## src/rtl/pipe_pkg.sv

```systemverilog
// Shared types and constants for the MEM stage and its MEM/WB register.
// Latency: n/a (declarations only).
// Backpressure: n/a.
package pipe_pkg;

  localparam int DATA_W = 32;
  localparam int REG_W  = 5;
  localparam logic [DATA_W-1:0] NOP_INSTR = 32'h0;

  // Data-memory access FSM: IDLE issues zero-wait accesses, WAIT holds an outstanding one.
  typedef enum logic {
    IDLE = 1'b0,
    WAIT = 1'b1
  } state_t;

  // One MEM/WB pipeline entry.
  typedef struct packed {
    logic              reg_write;
    logic [REG_W-1:0]  write_reg;
    logic [DATA_W-1:0] result;
    logic [DATA_W-1:0] instr;
    logic              valid;
  } wb_t;

endpackage

```

## src/rtl/mem_wb_reg.sv

```systemverilog
// MEM/WB pipeline register; a bubble request replaces the entry with a NOP.
// Latency: 1 cycle, updates every cycle (no hold/enable).
// Backpressure: none; stalls upstream are expressed by the caller as bubbles.
// Ports: clk/rst (sync, active-high), bubble_i squashes this cycle's entry,
//        wb_i next entry (valid field ignored), wb_o registered entry.
module mem_wb_reg
  import pipe_pkg::*;
(
  input  logic clk,
  input  logic rst,
  input  logic bubble_i,
  input  wb_t  wb_i,
  output wb_t  wb_o
);

  wb_t wb_d;
  wb_t wb_q;

  always_comb begin
    wb_d       = wb_i;
    wb_d.valid = 1'b1;
    if (bubble_i) begin
      // Result is left as computed; it is meaningless while valid is low.
      wb_d.reg_write = 1'b0;
      wb_d.write_reg = '0;
      wb_d.instr     = NOP_INSTR;
      wb_d.valid     = 1'b0;
    end
  end

  always_ff @(posedge clk) begin
    if (rst) begin
      wb_q <= '0;
    end else begin
      wb_q <= wb_d;
    end
  end

  assign wb_o = wb_q;

endmodule

```

## src/rtl/mem_stage_dmem.sv

```systemverilog
// MIPS MEM stage: data-memory access over req/ack, result mux, MEM/WB register.
// Latency: M->W is 1 cycle plus memory wait cycles; misaligned/timeout give a 1-cycle bubble.
// Backpressure: StallM holds EX/MEM and earlier while a request is outstanding (comb from ack).
// Ports: clk/rst; EX/MEM inputs (RegWriteM, MemtoRegM, MemWriteM, MEM_Link, WriteRegM,
//        MEM_ALUOut, MEM_WriteData, MEM_PCPlus4, MEM_Instr); dmem_* memory handshake;
//        StallM; WB outputs (RegWriteW, WriteRegW, WB_Result, WB_Instr, WB_Valid);
//        Err sticky flags [0] misaligned, [1] timeout.
module mem_stage_dmem
  import pipe_pkg::*;
#(
  parameter int unsigned TIMEOUT = 255
) (
  input  logic              clk,
  input  logic              rst,
  input  logic              RegWriteM,
  input  logic              MemtoRegM,
  input  logic              MemWriteM,
  input  logic              MEM_Link,
  input  logic [REG_W-1:0]  WriteRegM,
  input  logic [DATA_W-1:0] MEM_ALUOut,
  input  logic [DATA_W-1:0] MEM_WriteData,
  input  logic [DATA_W-1:0] MEM_PCPlus4,
  input  logic [DATA_W-1:0] MEM_Instr,
  output logic              dmem_req,
  output logic              dmem_we,
  output logic [DATA_W-1:0] dmem_addr,
  output logic [DATA_W-1:0] dmem_wdata,
  input  logic [DATA_W-1:0] dmem_rdata,
  input  logic              dmem_ack,
  output logic              StallM,
  output logic              RegWriteW,
  output logic [REG_W-1:0]  WriteRegW,
  output logic [DATA_W-1:0] WB_Result,
  output logic [DATA_W-1:0] WB_Instr,
  output logic              WB_Valid,
  output logic [1:0]        Err
);

  localparam logic [7:0] TIMEOUT_C = 8'(TIMEOUT);

  state_t     state_q;
  logic [7:0] cnt_q;
  logic [1:0] err_q;

  logic access;
  logic misal;
  logic at_limit;
  logic abandon;
  logic bubble;
  wb_t  wb_d;
  wb_t  wb_q;

  assign access   = MemtoRegM | MemWriteM;
  assign misal    = access & (MEM_ALUOut[1:0] != 2'b00);
  assign at_limit = (state_q == WAIT) && (cnt_q == TIMEOUT_C);

  // Request is suppressed during reset so an access in flight is dropped immediately.
  assign dmem_req   = ~rst & (((state_q == IDLE) & access & ~misal) | (state_q == WAIT));
  assign dmem_we    = MemWriteM;
  assign dmem_addr  = MEM_ALUOut;
  assign dmem_wdata = MEM_WriteData;

  // The last WAIT cycle is not a stall: the access is abandoned and the pipe moves on.
  assign StallM  = dmem_req & ~dmem_ack & ~at_limit;
  assign abandon = ~rst & at_limit & ~dmem_ack;
  assign bubble  = StallM | abandon | misal;

  always_comb begin
    wb_d           = '0;
    wb_d.reg_write = RegWriteM;
    wb_d.write_reg = WriteRegM;
    wb_d.instr     = MEM_Instr;
    if (MEM_Link) begin
      wb_d.result = MEM_PCPlus4;
    end else if (MemtoRegM) begin
      wb_d.result = dmem_rdata;
    end else begin
      wb_d.result = MEM_ALUOut;
    end
  end

  // Access FSM, wait counter and sticky error flags.
  always_ff @(posedge clk) begin
    if (rst) begin
      state_q <= IDLE;
      cnt_q   <= '0;
      err_q   <= '0;
    end else begin
      if (misal) begin
        err_q[0] <= 1'b1;
      end
      if (abandon) begin
        err_q[1] <= 1'b1;
      end
      case (state_q)
        IDLE: begin
          if (dmem_req & ~dmem_ack) begin
            state_q <= WAIT;
            cnt_q   <= 8'd1;
          end
        end
        WAIT: begin
          if (dmem_ack | at_limit) begin
            state_q <= IDLE;
            cnt_q   <= '0;
          end else begin
            cnt_q <= cnt_q + 8'd1;
          end
        end
        default: begin
          state_q <= IDLE;
          cnt_q   <= '0;
        end
      endcase
    end
  end

  mem_wb_reg u_mem_wb_reg (
    .clk      (clk),
    .rst      (rst),
    .bubble_i (bubble),
    .wb_i     (wb_d),
    .wb_o     (wb_q)
  );

  assign RegWriteW = wb_q.reg_write;
  assign WriteRegW = wb_q.write_reg;
  assign WB_Result = wb_q.result;
  assign WB_Instr  = wb_q.instr;
  assign WB_Valid  = wb_q.valid;
  assign Err       = err_q;

endmodule

```

## config.mk

```make
export PLATFORM = ihp-sg13g2
export DESIGN_NAME = mem_stage_dmem
export DESIGN_NICKNAME = d
export VERILOG_FILES = /design/src/rtl/pipe_pkg.sv /design/src/rtl/mem_wb_reg.sv /design/src/rtl/mem_stage_dmem.sv
export SDC_FILE = /design/constraint.sdc
export NUM_CORES = 1
export LEC_CHECK = 0
export ABC_AREA = 1
export BUFFER_PORTS_ARGS = -buffer_cell sg13g2_buf_2
export CORE_MARGIN = 18
export CORE_UTILIZATION = 40
export DETAILED_ROUTE_END_ITERATION = 8
export HOLD_SLACK_MARGIN = 0.02
export PLACE_DENSITY = 0.78
export SETUP_SLACK_MARGIN = 0.05
export SYNTH_ARGS = -nofsm -noshare
export SYNTH_HDL_FRONTEND = slang
export SYNTH_SLANG_ARGS = --single-unit
```

## constraint.sdc

```tcl
create_clock -name clk -period 1.3 [get_ports clk]
set_input_delay 0.13 -clock clk [delete_from_list [all_inputs] [get_ports clk]]
set_output_delay 0.13 -clock clk [all_outputs]
set_load 0.1 [all_outputs]
```

### Yosys cells after proc, flatten, opt, wreduce, memory -nomap -nowiden

Index checks and enable logic that the tools add are counted.

* bits in registers: 82

* bitwise logic cells: 18
* add/subtract/negate cells: 1
* mux-type cells: 9
* equality and inequality tests: 2
* reduce and logical (&&, ||, !) cells: 3

Operators with widths (number)
* 2-to-1 mux 32 bit: 2
* 2-to-1 mux 8 bit: 2
* one-hot mux 8 bit (2 select lines): 1
* adder 8 x 1 -> 8 bit, second input constant: 1
* AND 1 bit: 8
* equality test 8 bit, second input constant: 1
* NOT 1 bit: 5
* bitwise OR 1 bit: 5
* 2-to-1 mux 1 bit: 3
* inequality test 2 x 1 -> 1 bit, second input constant: 1
* one-hot mux 1 bit (2 select lines): 1
* nonzero test 2 bit: 1
* OR reduction 2 bit: 1
* logical AND 1 bit: 1

### Logic depth before layout (Yosys ltp)

* depth after elaboration: 11
* depth in mapped cells: 10
* mapped depth without buffers: 9

### Cells and area by module

From an unflattened synthesis, not the netlist that was laid out.

* cell total of the unflattened synthesis: 483
* area total of the unflattened synthesis: 7940.4 µm²

Modules (own cells, without submodules)
* mem_wb_reg: seq. area each 3478.2 µm², times used 1, area each 5118.4 µm², cells an instance 193
* mem_stage_dmem: seq. area each 538.9 µm², times used 1, area each 2822.0 µm², cells an instance 290

### Worst setup path before layout

No wires, ideal clock.

* path kind: input-to-output
* start: input MEM_ALUOut[1]
* end: output StallM
* path slack: -0.308 ns
* cell stages on the path: 6
* arrival time: 1.478 ns
* cells stage by stage: nor2_2 > nand2_1 > a21oi_2 > nand2b_2 > buf_2 > a21oi_1

* longest elaborated chain between the ends: 8

RTL lines
* start: declaration: line mem_stage_dmem.sv:20 `input logic [DATA_W-1:0] MEM_ALUOut,`
* nonzero test 2 bit: line mem_stage_dmem.sv:54 `assign misal = access & (MEM_ALUOut[1:0] != 2'b00);`
* AND 1 bit: line mem_stage_dmem.sv:54
* NOT 1 bit: line mem_stage_dmem.sv:58 `assign dmem_req = ~rst & (((state_q == IDLE) & access & ~misal) | (state_q == WAIT));`
* AND 1 bit: line mem_stage_dmem.sv:58
* bitwise OR 1 bit: line mem_stage_dmem.sv:58
* AND 1 bit: line mem_stage_dmem.sv:58
* net dmem_req: line mem_stage_dmem.sv:24 `output logic dmem_req,`
* AND 1 bit (2 in a row): line mem_stage_dmem.sv:64 `assign StallM = dmem_req & ~dmem_ack & ~at_limit;`
* end: declaration: line mem_stage_dmem.sv:30 `output logic StallM,`

The timed path passes the listed nets, and every way through them passes these cells.

### Worst setup path in the final report

* start: register cnt_q[0]
* end: output StallM

* longest elaborated chain between the ends: 4

RTL lines
* start: declaration: line mem_stage_dmem.sv:42 `logic [7:0] cnt_q;`
* start signal: assignment: line mem_stage_dmem.sv:107 `cnt_q <= cnt_q + 8'd1;`
* equality test 8 bit: line mem_stage_dmem.sv:55 `assign at_limit = (state_q == WAIT) && (cnt_q == TIMEOUT_C);`
* logical AND 1 bit: line mem_stage_dmem.sv:55
* NOT 1 bit: line mem_stage_dmem.sv:64
* AND 1 bit: line mem_stage_dmem.sv:64

No other way between the ends.

==> out/results.tsv <==
stage	metric	value	unit
setup_path	CP max FO	2	
drt	DR pass1 iterations	4	
clock_network	Num CTS Buffers	17	
timing	fmax	827.0	MHz
setup_path	WP data required	1170	ps
setup_path	nature of the critical path endpoint	output port	
setup_path	Critical Path Source Type	flip-flop	
drt	DRC Markers	0	
synth	register area share after synthesis	58.20	%
clock_network	CTS sink count	82	
status	status	complete, but fails checks	
cells_and_area	Area Growth Syn to Fin	63.56	%
drt	DRT antenna net count	0	
clock_network	Clock Latency Late Sink	330	ps
setup_path	Worst EP arrival	1080	ps
cells_and_area	share of layout cells above drive strength 1	36.74	%
global_route	largest net degree at the start of global routing	17	
setup_path	crit path kind	flip-flop to output port	
cells_and_area	ANT cells	0	
global_route	first-pass GRT wire length	32.68	mm
pwr	Static Leak	458.9	nW
cells_and_area	final layout net count	971	
clock_network	Worst-path clk slew	30	ps
synth	Post-Syn Area per Cell	16.75	µm²
floorplan	die width	167.4	µm
timing	Final Setup Violations	0	
drt	Total Routed Length	21.93	mm
timing	max-fanout violation count	1	
cells_and_area	post-route cell area	11290	µm²
floorplan	area of the core	16840	µm²
timing	relative slew slack	90.83	%
clock_network	CTS tree	done	
place	IO buf count	247	
clock_network	CTS max path bufs	2	
place	DP HPWL	15.74	mm
synth	Seq cells post-synth	82	
synth	Mapped Cells	412	
drt	wire length per cell	27.04	µm
timing	slew at the pin closest to its max-slew limit	230.0	ps
drt	vias per cell	5.057	
timing	Final period util	93.02	%
synth	Ys Warns	1	
clock_network	H-tree depth	4	
floorplan	full die area	28010	µm²
setup_path	Setup crit start	cnt_q[0]	
global_route	initial antenna violation count	0	
cells_and_area	final core occ	67.03	%
run	maxcap violations	0	
place	Placement Cell Area	9346	µm²
synth	Netlist cell types	25	
timing	Final Hold Fails	0	
timing	clk_skew	5.651	ps
global_route	vias in the first global route	4188	
synth	prevailing post-synth register cell	dfrbpq_1	
floorplan	Initial Util	40.98	%
drt	DR vias	4101	
clock_network	Root Driver	buf_4	
timing	min Tclk post-route	1209	ps
floorplan	TAP cells	0	
pwr	Pwr Density	581.5	nW/µm²
drt	DRT iter0 DRCs	273	
timing	Slew Limit Fails	0	
floorplan	Top Ports	312	
floorplan	die height	167.4	µm
global_route	GRT Residual Overflow	0	
timing	RSZ-0062 raised after global routing	true	
place	RePlAce Congestion	0.5991	
floorplan	Cell Rows	34	
global_route	GRT Resource Usage Total	10.67	%
synth	Mapped Area	6902	µm²
status	violated checks	max-fanout violations	
hold_path	hold_sp	MEM_PCPlus4[25]	
pwr	worst vdd ir	6.336	mV
setup_path	reg2reg start	state_q	
hold_path	Hold Path Class	primary input to flip-flop	
[power breakdown]
| group | internal [mW] | switching [mW] |
|---|---|---|
| sequential | 3.55 | 0.0231 |
| clock | 0.959 | 0.677 |
| combinational | 0.447 | 0.907 |
| total | 4.96 | 1.61 |
[synthesized netlist by cell type (2+ instances only)]
cell type / number / share of area [%]
buf_1: 80 / 8.4
xnor2_1: 3 / 0.63
nor2_1: 3 / 0.32
inv_2: 2 / 0.21
a21oi_1: 45 / 5.9
nand2b_1: 32 / 4.2
buf_2: 6 / 0.79
nand3_1: 12 / 1.6
nor2b_2: 9 / 1.7
o21ai_1: 64 / 8.4
inv_1: 16 / 1.3
nor2b_1: 29 / 3.8
dfrbpq_1: 82 / 58
nor3_1: 2 / 0.26
nand2_1: 16 / 1.7
nor2_2: 2 / 0.32
[per-stage QoR]
stage | TNS (ps) | total power [mW] | hold WS, ps | instances | worst slack [ps]
2_1_floorplan | -10.25 | 4.638 | 219.3 | 493 | -10.25
3_3_place_gp | 0 | 4.755 | 260.4 | 689 | 209.7
3_5_place_dp | 0 | 4.770 | 260.4 | 689 | 150.9
4_1_cts | 0 | 6.581 | 21.80 | 810 | 40.73
5_1_grt | -37.79 | 6.790 | 21.29 | 811 | -37.79
6_report | 0 | 6.565 | 29.70 | 811 | 90.74
[layout make-up]
class | count | area, µm²
repair buffers | 376 | 4013
tie cells | 82 | 595.1
clock inverters | 14 | 76.20
fillers | 752 | 5552
clock buffers | 17 | 391.9
inverters | 18 | 105.2
multi-input cells | 222 | 2081
flip-flops and latches | 82 | 4026
[critical path: stages, from the launching register on]
cell and delay (ps):
dfrbpq_2 190, nand3_1 140, nor3_2 110, nand2_2 80, inv_2 50, a21oi_2 80
buf_16 100
[flip-flops by register name, summed over array words and instances (netlist names)]
name and cells:
Err 2, cnt_q 8, u_mem_wb_reg.wb_o 71, state_q 1
[path summary, 6_finish.rpt]
path,endpoint,slack [ps],cells after the start
max,StallM,90,6
max reg2reg,u_mem_wb_reg.wb_o[6],130,8
min,u_mem_wb_reg.wb_o[58],30,3
min reg2reg,cnt_q[7],280,2
[what timing repair did]
item | in CTS | in global routing
hold buffers | 84 | 1
endpoints found under the setup margin | 1 | 7
pin swaps | 3 | 3
gates cloned | 0 | 0
setup buffers | 6 | 0
hold endpoints to repair | 70 | 1
resized for setup | 6 | 9
[cell usage in the layout, fill, tap and decap left out, types with 5 or more instances in the layout]
master	synthesis	routed
nor2b_1	29	29
dlygate4sd3_1	0	85
dfrbpq_2	0	5
dfrbpq_1	82	77
a21oi_1	45	44
nand3_1	12	12
nand2b_1	32	32
buf_1	80	37
inv_1	16	28
buf_2	6	250
buf_8	1	16
nor2b_2	9	9
nand2_1	16	15
tiehi	1	82
o21ai_1	64	64
[per-layer routing]
metal   track usage (%)  routed length, µm
Metal5                0                  0
Metal4           0.7662               1130
Metal3            13.73               8176
Metal2            30.39              12620
[cells by family (layout without fill, tap and decap cells)]
family	Yosys count	count (layout)	synth area share [%]
simple gates	108	108	14.43
other cells	1	82	0.1052
buf+inv	107	425	11.88
compound gates	110	110	14.54
xor+xnor	4	4	0.8412
flops	82	82	58.20
No activity file was read; power rests on OpenSTA's default activity.
